**src/rtl/alloc_multi_pkg.sv**
```systemverilog
// alloc_multi_pkg: definitions shared by the input-port allocator and its FIFO.
// Contents:
//   - channel / output indices (LOCAL, LEFT, RIGHT, UP, DOWN)
//   - flit-type encodings (taken from the two MSBs of a flit)
//   - allocator FSM state type
//   - is_head / is_tail helpers on a flit type
package alloc_multi_pkg;

  localparam int LOCAL   = 0;
  localparam int LEFT    = 1;
  localparam int RIGHT   = 2;
  localparam int UP      = 3;
  localparam int DOWN    = 4;
  localparam int NUM_OUT = 5;

  localparam logic [1:0] FLIT_HEAD   = 2'b00;
  localparam logic [1:0] FLIT_BODY   = 2'b01;
  localparam logic [1:0] FLIT_TAIL   = 2'b10;
  localparam logic [1:0] FLIT_SINGLE = 2'b11;

  typedef enum logic [1:0] {
    ST_IDLE = 2'b00,
    ST_FWD  = 2'b01,
    ST_DROP = 2'b10
  } state_t;

  // A flit opens a packet when it carries a route: HEAD or SINGLE.
  function automatic logic is_head(input logic [1:0] ftype);
    return (ftype == FLIT_HEAD) || (ftype == FLIT_SINGLE);
  endfunction

  // A flit closes a packet when it is TAIL or SINGLE.
  function automatic logic is_tail(input logic [1:0] ftype);
    return (ftype == FLIT_TAIL) || (ftype == FLIT_SINGLE);
  endfunction

endpackage

```
**src/rtl/alloc_fifo.sv**
```systemverilog
// alloc_fifo: synchronous first-word-fall-through FIFO.
// Ports:
//   clk, rst  - clock, synchronous active-high reset (empties the FIFO)
//   push      - write wdata this cycle (ignored while full, even with a pop)
//   wdata     - write data
//   pop       - discard the head entry this cycle (ignored while empty)
//   rdata     - current head entry, valid whenever empty is low
//   full      - all FIFO_DEPTH entries occupied
//   empty     - no entries occupied
module alloc_fifo #(
  parameter int DATA_WIDTH = 32,
  parameter int FIFO_DEPTH = 4
) (
  input  logic                  clk,
  input  logic                  rst,
  input  logic                  push,
  input  logic [DATA_WIDTH-1:0] wdata,
  input  logic                  pop,
  output logic [DATA_WIDTH-1:0] rdata,
  output logic                  full,
  output logic                  empty
);

  localparam int AW = $clog2(FIFO_DEPTH);
  localparam logic [AW:0] DEPTH_C = (AW+1)'(FIFO_DEPTH);

  logic [DATA_WIDTH-1:0] mem_r [FIFO_DEPTH];
  logic [AW-1:0]         wr_ptr_r;
  logic [AW-1:0]         rd_ptr_r;
  logic [AW:0]           count_r;
  logic                  do_push_s;
  logic                  do_pop_s;

  assign full      = (count_r == DEPTH_C);
  assign empty     = (count_r == '0);
  assign do_push_s = push & ~full;
  assign do_pop_s  = pop & ~empty;
  assign rdata     = mem_r[rd_ptr_r];

  // Storage array; contents need no reset because count_r gates visibility.
  always_ff @(posedge clk) begin
    if (do_push_s) begin
      mem_r[wr_ptr_r] <= wdata;
    end
  end

  // Pointers wrap naturally at the power-of-two depth; count tracks occupancy.
  always_ff @(posedge clk) begin
    if (rst) begin
      wr_ptr_r <= '0;
      rd_ptr_r <= '0;
      count_r  <= '0;
    end else begin
      if (do_push_s) begin
        wr_ptr_r <= wr_ptr_r + AW'(1'b1);
      end
      if (do_pop_s) begin
        rd_ptr_r <= rd_ptr_r + AW'(1'b1);
      end
      case ({do_push_s, do_pop_s})
        2'b10:   count_r <= count_r + (AW+1)'(1'b1);
        2'b01:   count_r <= count_r - (AW+1)'(1'b1);
        default: count_r <= count_r;
      endcase
    end
  end

endmodule

```
**src/rtl/alloc_multi.sv**
```systemverilog
// alloc_multi: input-port allocator for one mesh-router input channel.
// Buffers flits in a FWFT FIFO, routes head/single flits Y-first then X,
// holds the chosen output for the whole wormhole packet and drops illegally
// routed packets and orphan body/tail flits.
// Ports:
//   clk, rst    - clock, synchronous active-high reset
//   data_i      - incoming flit; valid_i/ready_o handshake with upstream
//   valid_o[5]  - one-hot (or zero) request to LOCAL/LEFT/RIGHT/UP/DOWN
//   ready_i[5]  - grants from the downstream arbiters
//   data_o      - FIFO head flit, shared by all outputs
//   err_o       - one-cycle pulse per dropped packet or orphan flit
//   pkt_cnt_o   - forwarded packets (wrapping)
//   drop_cnt_o  - drop events (wrapping)
module alloc_multi
  import alloc_multi_pkg::*;
#(
  parameter int CHANNEL_ID  = LEFT,
  parameter int ROUTER_ID_X = 0,
  parameter int ROUTER_ID_Y = 0,
  parameter int DATA_WIDTH  = 32,
  parameter int RTID_LSB    = 0,
  parameter int RTID_W      = 8,
  parameter int FIFO_DEPTH  = 4,
  parameter int CNT_W       = 16
) (
  input  logic                  clk,
  input  logic                  rst,
  input  logic [DATA_WIDTH-1:0] data_i,
  input  logic                  valid_i,
  output logic                  ready_o,
  output logic [4:0]            valid_o,
  input  logic [4:0]            ready_i,
  output logic [DATA_WIDTH-1:0] data_o,
  output logic                  err_o,
  output logic [CNT_W-1:0]      pkt_cnt_o,
  output logic [CNT_W-1:0]      drop_cnt_o
);

  localparam int HW = RTID_W / 2;
  localparam logic [HW-1:0] MY_X = HW'(ROUTER_ID_X);
  localparam logic [HW-1:0] MY_Y = HW'(ROUTER_ID_Y);

  logic [DATA_WIDTH-1:0] head_flit_s;
  logic                  fifo_full_s;
  logic                  fifo_empty_s;
  logic                  push_s;
  logic                  pop_s;
  logic [1:0]            ftype_s;
  logic [RTID_W-1:0]     rtid_s;
  logic [2:0]            route_s;
  logic                  illegal_s;
  logic                  drop_evt_s;
  logic [4:0]            valid_s;

  state_t                state_r;
  logic [2:0]            route_reg_r;
  logic                  err_r;
  logic [CNT_W-1:0]      pkt_cnt_r;
  logic [CNT_W-1:0]      drop_cnt_r;

  // Dimension-order route: settle Y first, then X, then deliver locally.
  function automatic logic [2:0] route_of(input logic [HW-1:0] dx, input logic [HW-1:0] dy);
    if (dy > MY_Y) begin
      return 3'(RIGHT);
    end else if (dy < MY_Y) begin
      return 3'(LEFT);
    end else if (dx > MY_X) begin
      return 3'(DOWN);
    end else if (dx < MY_X) begin
      return 3'(UP);
    end else begin
      return 3'(LOCAL);
    end
  endfunction

  // U-turns are illegal except LOCAL->LOCAL; traffic that already travelled
  // in X (entered on UP/DOWN) may not turn back into Y.
  function automatic logic illegal_route(input logic [2:0] r);
    logic u_turn;
    logic y_after_x;
    u_turn    = (CHANNEL_ID != LOCAL) && (r == 3'(CHANNEL_ID));
    y_after_x = ((CHANNEL_ID == UP) || (CHANNEL_ID == DOWN)) &&
                ((r == 3'(LEFT)) || (r == 3'(RIGHT)));
    return u_turn | y_after_x;
  endfunction

  assign ready_o = ~fifo_full_s & ~rst;
  assign push_s  = valid_i & ready_o;

  alloc_fifo #(
    .DATA_WIDTH (DATA_WIDTH),
    .FIFO_DEPTH (FIFO_DEPTH)
  ) u_fifo (
    .clk   (clk),
    .rst   (rst),
    .push  (push_s),
    .wdata (data_i),
    .pop   (pop_s),
    .rdata (head_flit_s),
    .full  (fifo_full_s),
    .empty (fifo_empty_s)
  );

  assign ftype_s   = head_flit_s[DATA_WIDTH-1:DATA_WIDTH-2];
  assign rtid_s    = head_flit_s[RTID_LSB +: RTID_W];
  assign route_s   = route_of(rtid_s[RTID_W-1 -: HW], rtid_s[HW-1:0]);
  assign illegal_s = illegal_route(route_s);

  // Request/pop decode from the FIFO head; combinational so a head flit can
  // fire in the cycle it becomes visible.
  always_comb begin
    valid_s    = 5'b00000;
    pop_s      = 1'b0;
    drop_evt_s = 1'b0;
    if (!fifo_empty_s && !rst) begin
      case (state_r)
        ST_IDLE: begin
          if (is_head(ftype_s) && !illegal_s) begin
            valid_s[route_s] = 1'b1;
            pop_s            = ready_i[route_s];
          end else begin
            // Illegal head/single or orphan body/tail: discard at once.
            pop_s      = 1'b1;
            drop_evt_s = 1'b1;
          end
        end
        ST_FWD: begin
          valid_s[route_reg_r] = 1'b1;
          pop_s                = ready_i[route_reg_r];
        end
        ST_DROP: begin
          pop_s = 1'b1;
        end
        default: begin
          pop_s = 1'b0;
        end
      endcase
    end else begin
      pop_s = 1'b0;
    end
  end

  // Packet-lock FSM with registered error pulse and counters.
  always_ff @(posedge clk) begin
    if (rst) begin
      state_r     <= ST_IDLE;
      route_reg_r <= 3'b000;
      err_r       <= 1'b0;
      pkt_cnt_r   <= '0;
      drop_cnt_r  <= '0;
    end else begin
      err_r <= 1'b0;
      case (state_r)
        ST_IDLE: begin
          if (pop_s) begin
            if (drop_evt_s) begin
              err_r      <= 1'b1;
              drop_cnt_r <= drop_cnt_r + CNT_W'(1'b1);
              // Only a multi-flit packet leaves body flits to swallow.
              if (ftype_s == FLIT_HEAD) begin
                state_r <= ST_DROP;
              end else begin
                state_r <= ST_IDLE;
              end
            end else if (is_tail(ftype_s)) begin
              pkt_cnt_r <= pkt_cnt_r + CNT_W'(1'b1);
              state_r   <= ST_IDLE;
            end else begin
              route_reg_r <= route_s;
              state_r     <= ST_FWD;
            end
          end
        end
        ST_FWD: begin
          // Inside a packet only a real TAIL ends it; HEAD/SINGLE pass as body.
          if (pop_s && (ftype_s == FLIT_TAIL)) begin
            pkt_cnt_r <= pkt_cnt_r + CNT_W'(1'b1);
            state_r   <= ST_IDLE;
          end
        end
        ST_DROP: begin
          if (pop_s && (ftype_s == FLIT_TAIL)) begin
            state_r <= ST_IDLE;
          end
        end
        default: begin
          state_r <= ST_IDLE;
        end
      endcase
    end
  end

  assign valid_o    = valid_s;
  assign data_o     = head_flit_s;
  assign err_o      = err_r;
  assign pkt_cnt_o  = pkt_cnt_r;
  assign drop_cnt_o = drop_cnt_r;

endmodule

```
**config.mk**
```make
export PLATFORM = asap7
export DESIGN_NAME = alloc_multi
export DESIGN_NICKNAME = d
export VERILOG_FILES = /design/src/rtl/alloc_multi_pkg.sv /design/src/rtl/alloc_fifo.sv /design/src/rtl/alloc_multi.sv
export SDC_FILE = /design/constraint.sdc
export NUM_CORES = 1
export LEC_CHECK = 0
export ABC_AREA = 0
export ABC_CLOCK_PERIOD_IN_PS = 780
export BUFFER_PORTS_ARGS = -buffer_cell BUFx3_ASAP7_75t_R
export CORE_ASPECT_RATIO = 2
export CORE_MARGIN = 1.5
export CORE_UTILIZATION = 60
export CORNER = TC
export DETAILED_ROUTE_END_ITERATION = 12
export HOLD_SLACK_MARGIN = 12.0
export PLACE_DENSITY = 0.83
export SKIP_CTS_REPAIR_TIMING = 1
export SYNTH_ARGS = -nofsm -noshare
export SYNTH_HDL_FRONTEND = slang
export SYNTH_SLANG_ARGS = --single-unit
```
**constraint.sdc**
```tcl
# times in ps, capacitances in fF
create_clock -name clk -period 780 [get_ports clk]
set_input_delay 39 -clock clk [delete_from_list [all_inputs] [get_ports clk]]
set_output_delay 39 -clock clk [all_outputs]
set_load 2 [all_outputs]
```
**asap7_excerpts/config.mk**
```make
# Excerpt of asap7/config.mk
# A value set with ?= is a default, which the design's own settings replace.
export DONT_USE_CELLS          = *x1p*_ASAP7* *xp*_ASAP7*
export DONT_USE_CELLS          += SDF* ICG*
export PLACE_DENSITY ?= 0.60
export MIN_ROUTING_LAYER       ?= M2
export MIN_CLK_ROUTING_LAYER   ?= M4
export MAX_ROUTING_LAYER       ?= M7
```
**asap7_excerpts/tech.lef**
```lef
# Excerpt of asap7/lef/asap7_tech_1x_201209.lef
LAYER M2
  TYPE ROUTING ;
  DIRECTION HORIZONTAL ;
  WIDTH 0.018 ;
  PITCH 0.045 0.036 ;
END M2
LAYER M3
  TYPE ROUTING ;
  DIRECTION VERTICAL ;
  PITCH 0.036 ;
  WIDTH 0.018 ;
END M3
LAYER M4
  TYPE ROUTING ;
  DIRECTION HORIZONTAL ;
  PITCH 0.048 ;
  WIDTH 0.024 ;
END M4
LAYER M5
  TYPE ROUTING ;
  DIRECTION VERTICAL ;
  PITCH 0.048 ;
  WIDTH 0.024 ;
END M5
LAYER M6
  TYPE ROUTING ;
  DIRECTION HORIZONTAL ;
  PITCH 0.064 ;
  WIDTH 0.032 ;
END M6
LAYER M7
  TYPE ROUTING ;
  DIRECTION VERTICAL ;
  PITCH 0.064 ;
  WIDTH 0.032 ;
  TYPE ROUTING ;
  DIRECTION VERTICAL ;
END M7
# Excerpt of asap7/lef/asap7sc7p5t_28_R_1x_220121a.lef
SITE asap7sc7p5t
  CLASS CORE ;
  SIZE 0.054 BY 0.270 ;
END asap7sc7p5t
```
**asap7_excerpts/setRC.tcl**
```tcl
# Excerpt of asap7/setRC.tcl
# kohm/um and fF/um, for estimates until the routed wires are extracted.
set_layer_rc -layer M2 -resistance 4.62311E-02 -capacitance 1.84542E-01
set_layer_rc -layer M3 -resistance 3.63251E-02 -capacitance 1.53955E-01
set_layer_rc -layer M4 -resistance 2.03083E-02 -capacitance 1.89434E-01
set_layer_rc -layer M5 -resistance 1.93005E-02 -capacitance 1.71593E-01
set_layer_rc -layer M6 -resistance 1.18619E-02 -capacitance 1.76146E-01
set_layer_rc -layer M7 -resistance 1.25311E-02 -capacitance 1.47030E-01
set_wire_rc -signal -resistance 3.23151E-02 -capacitance 1.73323E-01
set_wire_rc -clock -resistance 5.13971E-02 -capacitance 1.44549E-01
```
**asap7_excerpts/cells.lib**
```liberty
/* An excerpt, not the whole library; the values are those that the flow read. It holds, for a
   selection of cell families, the type with the most instances after synthesis (run 1). Some cells
   of the worst setup path after synthesis (run 1) are included. Some of that path's arcs have their
   delay table, with only the index points near the path's slews and loads. Units and nominal
   conditions, the same in each file, are given once. Everything else is left out. */
/* asap7/lib/NLDM/asap7sc7p5t_AO_RVT_TT_nldm_211120.lib.gz */
library (asap7sc7p5t_AO_RVT_TT_nldm_211120) {
  delay_model : table_lookup;
  capacitive_load_unit (1,ff);
  leakage_power_unit : "1pW";
  time_unit : "1ps";
  voltage_unit : "1V";
  nom_temperature : 25;
  nom_voltage : 0.7;
  operating_conditions (PVT_0P7V_25C) {
    process : 1;
    temperature : 25;
    voltage : 0.7;
  }
  lu_table_template (delay_template_7x7_x1) {
    variable_1 : input_net_transition;
    variable_2 : total_output_net_capacitance;
  }
  cell (AO21x1_ASAP7_75t_R) {
    area : 0.08748;
    leakage_power () {
      value : 121.333;
    }
    pin (Y) {
      direction : output;
      function : "(A1 * A2) + (B)";
    }
    pin (A1) {
      direction : input;
      capacitance : 0.556025;
    }
    pin (A2) {
      direction : input;
      capacitance : 0.57002;
    }
    pin (B) {
      direction : input;
      capacitance : 0.570737;
    }
  }
  cell (AO31x2_ASAP7_75t_R) {
    area : 0.23328;
    pin (Y) {
      direction : output;
      function : "(A1 * A2 * A3) + (B)";
      timing () {
        related_pin : "A2";
        timing_sense : positive_unate;
        timing_type : combinational;
        cell_fall (delay_template_7x7_x1) {
          index_1 ("10, 20");
          index_2 ("1.44, 2.88");
          values ( \
            "20.5627, 23.6181", \
            "23.1091, 26.1493" \
          );
        }
      }
    }
    pin (A1) {
      direction : input;
      capacitance : 1.10756;
    }
    pin (A2) {
      direction : input;
      capacitance : 1.03094;
    }
    pin (A3) {
      direction : input;
      capacitance : 1.02065;
    }
    pin (B) {
      direction : input;
      capacitance : 0.911775;
    }
  }
}
/* asap7/lib/NLDM/asap7sc7p5t_INVBUF_RVT_TT_nldm_220122.lib.gz */
library (asap7sc7p5t_INVBUF_RVT_TT_nldm_211120) {
  lu_table_template (delay_template_7x7_x1) {
    variable_1 : input_net_transition;
    variable_2 : total_output_net_capacitance;
  }
  cell (BUFx12f_ASAP7_75t_R) {
    area : 0.26244;
    pin (Y) {
      direction : output;
      function : "A";
      timing () {
        related_pin : "A";
        timing_sense : positive_unate;
        timing_type : combinational;
        cell_fall (delay_template_7x7_x1) {
          index_1 ("10, 20, 40");
          index_2 ("5.76, 11.52");
          values ( \
            "18.1214, 20.4883", \
            "21.6225, 23.9807", \
            "27.5888, 30.0249" \
          );
        }
      }
    }
    pin (A) {
      direction : input;
      capacitance : 2.34288;
    }
  }
  cell (BUFx6f_ASAP7_75t_R) {
    area : 0.1458;
    pin (Y) {
      direction : output;
      function : "A";
      timing () {
        related_pin : "A";
        timing_sense : positive_unate;
        timing_type : combinational;
        cell_fall (delay_template_7x7_x1) {
          index_1 ("10, 20");
          index_2 ("5.76, 11.52");
          values ( \
            "19.9362, 23.7036", \
            "23.4789, 27.2467" \
          );
        }
      }
    }
    pin (A) {
      direction : input;
      capacitance : 1.20287;
    }
  }
}
/* asap7/lib/NLDM/asap7sc7p5t_OA_RVT_TT_nldm_211120.lib.gz */
library (asap7sc7p5t_OA_RVT_TT_nldm_211120) {
  lu_table_template (delay_template_7x7_x1) {
    variable_1 : input_net_transition;
    variable_2 : total_output_net_capacitance;
  }
  cell (OA211x2_ASAP7_75t_R) {
    area : 0.11664;
    pin (Y) {
      direction : output;
      function : "(A1 * B * C) + (A2 * B * C)";
      timing () {
        related_pin : "A2";
        timing_sense : positive_unate;
        timing_type : combinational;
        cell_fall (delay_template_7x7_x1) {
          index_1 ("5, 10, 20");
          index_2 ("1.44, 2.88");
          values ( \
            "31.5578, 35.5282", \
            "32.887, 36.8456", \
            "35.7935, 39.7477" \
          );
        }
      }
    }
    pin (A1) {
      direction : input;
      capacitance : 0.488092;
    }
    pin (A2) {
      direction : input;
      capacitance : 0.516908;
    }
    pin (B) {
      direction : input;
      capacitance : 0.393812;
    }
    pin (C) {
      direction : input;
      capacitance : 0.404454;
    }
  }
}
/* asap7/lib/NLDM/asap7sc7p5t_SEQ_RVT_TT_nldm_220123.lib */
library (asap7sc7p5t_SEQ_RVT_TT_nldm_220123) {
  lu_table_template (delay_template_7x7) {
    variable_1 : input_net_transition;
    variable_2 : total_output_net_capacitance;
  }
  cell (DFFHQNx1_ASAP7_75t_R) {
    area : 0.2916;
    leakage_power () {
      value : 229.737;
    }
    pin (QN) {
      direction : output;
      function : "IQN";
      timing () {
        related_pin : "CLK";
        timing_sense : non_unate;
        timing_type : rising_edge;
        cell_fall (delay_template_7x7) {
          index_1 ("5, 10");
          index_2 ("2.88, 5.76, 11.52");
          values ( \
            "58.9449, 71.3712, 92.0028", \
            "60.6831, 73.1098, 93.7363" \
          );
        }
      }
    }
    pin (CLK) {
      direction : input;
      capacitance : 0.474736;
    }
    pin (D) {
      direction : input;
      capacitance : 0.558822;
    }
    ff (IQN,IQNN) {
      clocked_on : "CLK";
      next_state : "!D";
    }
  }
}
/* asap7/lib/NLDM/asap7sc7p5t_SIMPLE_RVT_TT_nldm_211120.lib.gz */
library (asap7sc7p5t_SIMPLE_RVT_TT_nldm_211120) {
  lu_table_template (delay_template_7x7_x1) {
    variable_1 : input_net_transition;
    variable_2 : total_output_net_capacitance;
  }
  cell (NOR2x1_ASAP7_75t_R) {
    area : 0.08748;
    leakage_power () {
      value : 82.0628;
    }
    pin (Y) {
      direction : output;
      function : "(!A * !B)";
    }
    pin (A) {
      direction : input;
      capacitance : 1.00136;
    }
    pin (B) {
      direction : input;
      capacitance : 1.01718;
    }
  }
  cell (NOR3x2_ASAP7_75t_R) {
    area : 0.2916;
    pin (Y) {
      direction : output;
      function : "(!A * !B * !C)";
      timing () {
        related_pin : "C";
        timing_sense : negative_unate;
        timing_type : combinational;
        cell_rise (delay_template_7x7_x1) {
          index_1 ("10, 20, 40");
          index_2 ("1.44, 2.88");
          values ( \
            "13.7097, 16.6431", \
            "15.9975, 19.035", \
            "19.0341, 22.4728" \
          );
        }
      }
    }
    pin (A) {
      direction : input;
      capacitance : 2.66285;
    }
    pin (B) {
      direction : input;
      capacitance : 2.60414;
    }
    pin (C) {
      direction : input;
      capacitance : 2.40228;
    }
  }
  cell (OR3x1_ASAP7_75t_R) {
    area : 0.08748;
    pin (Y) {
      direction : output;
      function : "(A) + (B) + (C)";
      timing () {
        related_pin : "C";
        timing_sense : positive_unate;
        timing_type : combinational;
        cell_fall (delay_template_7x7_x1) {
          index_1 ("20, 40");
          index_2 ("0.72, 1.44, 2.88");
          values ( \
            "31.1625, 34.7543, 40.6799", \
            "34.8504, 38.4776, 44.4442" \
          );
        }
      }
    }
    pin (A) {
      direction : input;
      capacitance : 0.591509;
    }
    pin (B) {
      direction : input;
      capacitance : 0.553062;
    }
    pin (C) {
      direction : input;
      capacitance : 0.553348;
    }
  }
}
```
## Word level (Yosys, flattened, before mapping)

Memories as Yosys holds them, arrays and structs flattened. A register that Yosys moved wholly into a read port is not among the register bits.
Cells that the tools add are included.

| storage, ports and cells | value |
|---|---|
| output and inout bits | 71 |
| bits in writable memories | 128 |
| input port bits | 40 |
| word-level logic and storage cells | 102 |
| register bits | 45 |
| memories | 1 |

Memories:

| memory | words | bits a word | read ports | clocked after Yosys merged registers in | wr ports | line | source |
|---|---|---|---|---|---|---|---|
| u_fifo.mem_r | 4 | 32 | 1 | 1 | 1 | alloc_fifo.sv:27 | `logic [DATA_WIDTH-1:0] mem_r [FIFO_DEPTH];` |

| operators by class | value |
|---|---|
| order comparisons | 6 |
| reductions and logical operators | 21 |
| equal/unequal tests | 13 |
| bitwise logic cells | 11 |
| mux-type cells | 36 |
| add/sub/neg operators | 6 |

Operators with widths:

| cell | count |
|---|---|
| $mux W16 | 4 |
| $add A16 B1 Y16 const B | 2 |
| $pmux W16 S2 | 1 |
| $mux W1 | 13 |
| $mux W2 | 6 |
| $mux W5 | 2 |
| $pmux W5 S2 | 1 |
| $eq A2 B2 Y1 const B | 4 |
| $gt A4 B1 Y1 const B | 2 |
| $lt A3 B4 Y1 const B | 2 |
| $ne A2 B2 Y1 const B | 4 |
| $not A1 Y1 | 7 |
| $bmux W1 S3 | 2 |
| $demux W1 S3 | 2 |
| $ge A3 B1 Y1 const B | 2 |
| $mux W3 | 2 |
| $pmux W3 S2 | 1 |
| $logic_and A1 B1 Y1 | 5 |
| $reduce_and A5 Y1 | 1 |
| $add A2 B1 Y2 const B | 2 |
| $and A1 B1 Y1 | 4 |
| $eq A2 B1 Y1 const B | 2 |
| $logic_not A2 Y1 | 2 |
| $pmux W2 S2 | 1 |
| other kinds (15) | 19 |

## Depth between registers and ports, before layout

Gate-level depths: netlist (run 1).

| depth | value |
|---|---|
| word-level depth | 12 |
| depth in mapped cells | 12 |
| depth with buffers taken out | 8 |

## Modules after synthesis

Synthesis (run 1) repeated with hierarchy kept, for this count alone.

| unflattened totals | value |
|---|---|
| cells, all modules | 997 |
| area, all modules | 123.536 µm² |

Modules (own cells, without submodules):

| module | seq. area each (µm²) | cells each | area an instance (µm²) | times used |
|---|---|---|---|---|
| alloc_fifo | 39.949 | 750 | 93.764 | 1 |
| alloc_multi | 10.498 | 247 | 29.772 | 1 |

## Least setup slack after synthesis (run 1)

Ideal clock, no wire load.

| path | value |
|---|---|
| path kind | register to register |
| start | register (tool-made name) |
| end | register pkt_cnt_r[9], in the netlist pkt_cnt_o[9] |
| data arrival time | 361.1 ps |
| data required time | 758.6 ps |
| stages on the path, launching flop included | 12 |
| path buffers | 4 |
| setup slack | 397.5 ps |
| clock period less this slack | 382.5 ps |
| setup time | 21.4 ps |
| cell sequence | DFFHQNx1 > BUFx12f > BUFx12f > OA211x2 > OR4x1 > OR3x1 > AO31x2 > AO21x1 > BUFx6f > BUFx12f > OA21x2 > NOR3x2 |

RTL lines:

| element | line | source |
|---|---|---|
| to (signal assigned) | alloc_multi.sv:166 | `pkt_cnt_r <= pkt_cnt_r + CNT_W'(1'b1);` |
| to (signal assigned) | alloc_multi.sv:177 | `pkt_cnt_r <= pkt_cnt_r + CNT_W'(1'b1);` |
| to (decl) | alloc_multi.sv:58 | `logic [CNT_W-1:0] pkt_cnt_r;` |

## The excerpt's cells in the synthesized netlist (run 1)

Instances and area:

| cell type | count | area (µm²) |
|---|---|---|
| DFFHQNx1 | 173 | 50.447 |
| AO21x1 | 158 | 13.822 |
| NOR2x1 | 136 | 11.897 |
| OA211x2 | 42 | 4.899 |
| OR3x1 | 25 | 2.187 |
| BUFx12f | 3 | 0.787 |
| AO31x2 | 3 | 0.700 |
| NOR3x2 | 1 | 0.292 |
| BUFx6f | 1 | 0.146 |
| other types (35) | 394 | 34.817 |
| total | 936 | 119.993 |

## Slew, load and delay along the worst setup path after synthesis (run 1)

Ideal clock, no wire load.

| launch | value |
|---|---|
| path kind | register to register |
| launch clock arrival | 0.0 ps |

Arcs:

| cell type | arc | edge in and out | input transition (ps) | output load (fF) | arc delay (ps) |
|---|---|---|---|---|---|
| DFFHQNx1 | CLK->QN | rise->fall | 0.0 | 3.35 | 59.2 |
| BUFx12f | A->Y | fall->fall | 37.9 | 11.12 | 29.2 |
| BUFx12f | A->Y | fall->fall | 12.9 | 5.66 | 19.1 |
| OA211x2 | A2->Y | fall->fall | 8.5 | 1.09 | 31.5 |
| OR4x1 | D->Y | fall->fall | 14.6 | 4.34 | 54.8 |
| OR3x1 | C->Y | fall->fall | 38.0 | 1.57 | 38.6 |
| AO31x2 | A2->Y | fall->fall | 18.0 | 2.10 | 24.0 |
| AO21x1 | A2->Y | fall->fall | 11.5 | 1.20 | 22.8 |
| BUFx6f | A->Y | fall->fall | 13.1 | 6.96 | 21.8 |
| BUFx12f | A->Y | fall->fall | 12.6 | 7.38 | 19.7 |
| OA21x2 | A1->Y | fall->fall | 9.6 | 2.40 | 27.3 |
| NOR3x2 | C->Y | fall->rise | 14.7 | 0.56 | 13.0 |

| end of the path | value |
|---|---|
| data arrival time | 361.1 ps |
| data required time | 758.6 ps |
| setup slack | 397.5 ps |

==> results of run 1 <==
kinds of logic (layout without fill, tap and decap cells):
kind of cell           Yosys count  after routing  share of synthesized area
AND/OR/NAND/NOR                337            337                      0.256
AO/OA/AOI/OAI                  267            267                      0.233
flip-flops                     173            173                      0.420
buffers and inverters          146            363                     0.0742
XOR/XNOR                        12             12                     0.0163
other                            1              2                   0.000365
worst reg2reg max path: stages (launching register included):
cell and delay (ps):
DFFHQNx3 121, BUFx6f 74, OA211x2 75, OR4x1 59, OR3x1 43, AO31x2 25, AO21x1 66, OR5x1 72
OAI21x1 11
cells in the mapped netlist (all sizes together), types with 3 or more instances:
library cell / instances
AND2: 23
AND3: 20
AND4: 4
AO21: 158
AO211: 5
AO221: 3
AO31: 3
AOI21: 7
AOI211: 4
BUF: 59
DFFHQN: 173
INV: 87
NAND2: 56
NOR2: 136
NOR3: 3
OA21: 4
OA211: 42
OAI21: 36
OR2: 45
OR3: 26
OR4: 11
OR5: 9
XNOR2: 11
power groups by stage:
stage               Sequential, mW  Combinational, mW  Clock [mW]
global route                 0.490              0.508       0.288
CTS                          0.485              0.458       0.279
floorplan                    0.487              0.366           0
detailed placement           0.493              0.455           0
finish                       0.485              0.483       0.277
global placement             0.492              0.452           0
sequential cells by signal, indices dropped and copies added (netlist names), named ones only:
signal and cells:
u_fifo.mem_r 128, err_o 1, pkt_cnt_o 16, u_fifo.wr_ptr_r 2
drop_cnt_o 16, u_fifo.count_r 3, state_r 1, u_fifo.rd_ptr_r 2
route_reg_r 2
final cells by class:
type / count / area (µm²)
Sequential cell: 173 / 50.5
Clock inverter: 6 / 0.554
Fill cell: 948 / 50.3
Tie cell: 2 / 0.0875
Clock buffer: 26 / 6.24
Timing Repair Buffer: 244 / 19.5
Tap cell: 146 / 4.26
Inverter: 87 / 3.85
Multi-Input combinational cell: 616 / 60.6
layer usage:
layer	part of all wire	routed length, µm	vias up
M3	0.54	1230	378
M5	0.027	61	0
M7	0	0	-
M6	0	0	0
M1	-	-	3529
M2	0.36	816	4498
M4	0.075	172	63
metrics by stage:
step / hold WS, ps / utilization
2_1_floorplan: 47.2 / -
3_3_place_gp: 63.1 / 0.659
3_5_place_dp: 63.3 / 0.659
4_1_cts: -30.7 / 0.694
5_1_grt: 16.5 / 0.743
6_report: 19.7 / 0.743
worst paths after layout:
path	from	end	slack [ps]	cells past startpoint
worst max-delay path	flip-flop	valid_o[0]	212	7
worst min-delay path	ready_i[2]	state_r[0]	20	5
worst max register to register	flip-flop	pkt_cnt_o[10]	218	8
worst min register to register	pkt_cnt_o[14]	pkt_cnt_o[14]	63	1
==> flow_metrics.py, run 1 <==
metrics = {
    "sta": {
        "final.setup.worst_slack_ps": 212,
        "slew_violations": 0,
        "tightestPinTransition_ps": 224,
        "period_share": 0.728,
        "relSlewSlack": 0.301,
        "worst_clock_skew_ps": 6.51,
        "fmax_mhz": 1760,
        "hold_violations": 0,
        "setup_viol": 0,
        "rsz0062_at_grt": "no",
        "fin_setup_tns_ps": 0,
        "period_minus_slack_ps": 568,
    },
    "global_route": {
        "busiest_layer": "M3",
        "grt_pass1_vias": 7547,
        "grt_overflow_total": 0,
        "grt_max_degree": 65,
        "grt_use_m2": 0.178,
        "grt_use_m3": 0.188,
        "grt_usage": 0.0889,
        "grt_pass1_wl_mm": 3.46,
        "m4_usage": 0.0324,
    },
    "worst_setup_path": {
        "cp.buffers_inverters": 2,
        "critical_path.slowest_cell": "DFFHQNx3",
        "startpoint_type": "flip-flop",
        "cp_cell_sequence": "INVx3 > AO211x2 > AO221x1 > AND3x2 > AO33x2 > AND2x2 > BUFx3",
        "path_class": "flip-flop to primary output",
        "cp.required_ps": 741,
        "cp-end-kind": "primary output",
        "crit_arrival_ps": 529,
        "max_stage_delay_ps": 121,
        "crit_family": "compound AO/OA/AOI/OAI gates",
        "crit_fanout": 43,
    },
    "power_and_ir_drop": {
        "p_int_mw": 0.858,
        "switching_share": 0.310,
        "clkPwrFrac": 0.223,
        "combinationalPowerShare": 0.388,
        "p_leak_nw": 132,
        "p_per_area_nw_per_um2": 8550,
        "p_switching_mw": 0.386,
        "power_mw": 1.24,
        "seqPwrFrac": 0.389,
        "vdd_ir_drop_max_uv": 3770,
    },
    "clocking": {
        "cts.sinks": 173,
        "h-tree-depth": 4,
        "clock_path_buffers": 2,
        "clock_latency_ps": 87,
        "cts_tree": "done",
        "cts_buffers": 17,
        "cts_root_buf": "BUFx4",
        "clk_pin_slew_ps": 17,
    },
    "route": {
        "vias": 8468,
        "dr.first_iter.drc_count": 123,
        "wl_per_cell_um": 1.76,
        "drcViolationCount": 0,
        "first_pass_iters": 4,
        "ant_nets": 0,
        "wl_mm": 2.28,
        "vias_per_cell": 6.51,
    },
    "floorplanning": {
        "ios": 111,
        "placementRows": 73,
        "chipWidth_um": 13.0,
        "start_util": 0.613,
        "die_h_um": 23.0,
        "core_um2": 196,
        "die-area_um2": 299,
    },
    "synthesis": {
        "ys_seq_elements": 173,
        "async_reset_ff_frac": 0,
        "ys_warn_count": 1,
        "yosysTopAreaCellShare": 0.420,
        "avgSynthCellArea_um2": 0.128,
        "yosysSeqAreaShare": 0.420,
        "netlist_area_um2": 120,
        "synth_cell_types": 44,
        "synthFlopType": "DFFHQNx1",
        "synthCells": 936,
        "yosys.area.top_type": "DFFHQNx1",
        "synthTopCellsByArea": "DFFHQNx1 (42%), AO21x1 (12%), NOR2x1 (9.9%)",
    },
    "cells_and_area": {
        "drive_gt1_frac": 0.366,
        "layout.nets": 1181,
        "final_area_um2": 146,
        "final_cell_mix": "DFFHQNx1 (172), AO21x1 (158), NOR2x1 (136), BUFx2 (133), BUFx3 (111)",
        "antennaDiodeCount": 0,
        "layout.cells.non_filler": 1300,
        "final_common_cell": "DFFHQNx1",
        "syn2layout_area_growth_pct": 21.3,
    },
    "placement": {
        "placedInstanceArea_um2": 129,
        "post-dp-hpwl_mm": 1.44,
        "dp.cells": 1136,
        "io_buffers": 106,
        "place_congestion": 0.531,
        "dpl_worst_slack_ps": 235,
    },
    "outcome": {
        "status": "completed",
    },
    "job": {
        "cap_violations": 0,
    },
    "min_path": {
        "hp-class": "input port to flip-flop",
    },
}
Note: power is estimated with default switching activity, not from simulation.
==> run 2, diff against run 1 <==
ABC_CLOCK_PERIOD_IN_PS = 490   (was 780)
CORE_UTILIZATION = 53   (was 60)
PLACE_DENSITY = 0.78   (was 0.83)
clock period = 490 ps   (was 780 ps; I/O delays follow)
==> flow_metrics.py, run 2 (synthesized netlist as in run 1, its figures left out) <==
metrics = {
    "global_route": {
        "grt_overflow_total": 0,
        "grt_pass1_wl_mm": 3.51,
        "grt_max_degree": 58,
        "grt_usage": 0.0813,
        "grt_pass1_vias": 7646,
    },
    "worst_setup_path": {
        "reg2regPathDepth": 10,
        "cp.required_ps": 466,
        "crit_fanout": 57,
        "startpoint_type": "flip-flop",
        "cp-end-kind": "primary output",
        "crit_arrival_ps": 442,
        "path_class": "flip-flop to primary output",
    },
    "sta": {
        "hold_violations": 0,
        "fin_hold_ws_ps": 15.8,
        "slew_violations": 0,
        "period_minus_slack_ps": 467,
        "relSlewSlack": 0.323,
        "setup_viol": 0,
        "tightestPinTransition_ps": 217,
        "rsz0062_at_grt": "no",
        "period_share": 0.953,
        "final.setup.worst_slack_ps": 23.0,
        "fin_setup_tns_ps": 0,
        "worst_clock_skew_ps": 6.62,
        "fmax_mhz": 2140,
    },
    "cells_and_area": {
        "max_flop_register": "u_fifo.mem_r",
        "largest_reg_flops": 128,
        "fin_util": 0.662,
        "layout.cells.non_filler": 1352,
        "final_area_um2": 147,
        "drive_gt1_frac": 0.388,
        "antennaDiodeCount": 0,
        "n_fill_cell": 1110,
        "syn2layout_area_growth_pct": 22.9,
        "final_common_cell": "DFFHQNx1",
        "layout.nets": 1223,
        "final_cell_mix": "DFFHQNx1 (172), BUFx2 (170), AO21x1 (158), NOR2x1 (136), BUFx3 (119)",
    },
    "job": {
        "cap_violations": 0,
    },
    "floorplanning": {
        "placementRows": 78,
        "die_h_um": 24.3,
        "ios": 111,
        "start_util": 0.538,
        "chipWidth_um": 13.6,
        "core_um2": 223,
        "die-area_um2": 331,
    },
    "power_and_ir_drop": {
        "p_switching_mw": 0.603,
        "p_int_mw": 1.30,
        "vdd_ir_drop_max_uv": 5350,
        "switching_share": 0.316,
        "clkPwrFrac": 0.185,
        "seqPwrFrac": 0.403,
        "combinationalPowerShare": 0.412,
        "p_leak_nw": 133,
        "p_per_area_nw_per_um2": 12900,
        "power_mw": 1.91,
    },
    "clocking": {
        "clock_latency_ps": 87,
        "clock_path_buffers": 2,
        "clk_pin_slew_ps": 16,
        "cts.sinks": 173,
        "cts_tree": "done",
        "cts_root_buf": "BUFx4",
        "h-tree-depth": 4,
        "cts_buffers": 17,
    },
    "placement": {
        "post-dp-hpwl_mm": 1.52,
        "placedInstanceArea_um2": 130,
        "dpl_worst_slack_ps": 54.8,
        "io_buffers": 106,
        "dp.cells": 1155,
        "place_congestion": 0.505,
    },
    "route": {
        "wl_per_cell_um": 1.72,
        "drcViolationCount": 0,
        "vias_per_cell": 6.34,
        "first_pass_iters": 3,
        "dr.first_iter.drc_count": 154,
        "ant_nets": 0,
        "wl_mm": 2.32,
        "vias": 8566,
    },
    "outcome": {
        "status": "completed",
    },
    "min_path": {
        "min_path_cells": 5,
        "hp-class": "input port to flip-flop",
    },
}
run 2: routing by layer:
metal | global-route usage | routed length (µm) | vias to the layer above
M4 | 0.0316 | 183 | 63
M3 | 0.172 | 1240 | 382
M7 | 0 | 0 | -
M1 | - | - | 3612
M2 | 0.162 | 841 | 4509
M5 | 0.0293 | 62 | 0
M6 | 0 | 0 | 0
run 2: final cells by class:
class                           count  area (µm²)  area share
Multi-Input combinational cell    616        60.6       0.411
Sequential cell                   173        50.5       0.342
Timing Repair Buffer              286        22.7       0.154
Clock buffer                       30        5.02      0.0340
Tap cell                          156        4.55      0.0308
Inverter                           87        3.85      0.0261
Clock inverter                      2       0.175     0.00119
Tie cell                            2      0.0875    0.000593
run 2: worst paths after layout:
check | startpoint | end | slack [ps]
setup / recovery | flip-flop | valid_o[0] | 23
hold / removal | data_i[2] | u_fifo.mem_r[2][2] | 16
setup reg to reg | flip-flop | pkt_cnt_o[10] | 54
hold reg to reg | pkt_cnt_o[14] | pkt_cnt_o[14] | 63
run 2: power groups by stage:
| stage | registers, mW | logic [mW] | clock network [mW] |
|---|---|---|---|
| 2_1_floorplan | 0.774 | 0.583 | 0 |
| 3_3_place_gp | 0.781 | 0.729 | 0 |
| 3_5_place_dp | 0.782 | 0.733 | 0 |
| 4_1_cts | 0.769 | 0.737 | 0.356 |
| 5_1_grt | 0.776 | 0.828 | 0.368 |
| 6_report | 0.768 | 0.786 | 0.352 |
run 2: worst max-delay path, cell delays in order (launching register included):
cell	delay, ps
DFFHQNx3	72
BUFx6f	41
INVx3	36
AO211x2	36
AO221x1	42
AND3x2	45
AO33x2	34
AND2x2	20
BUFx3	18
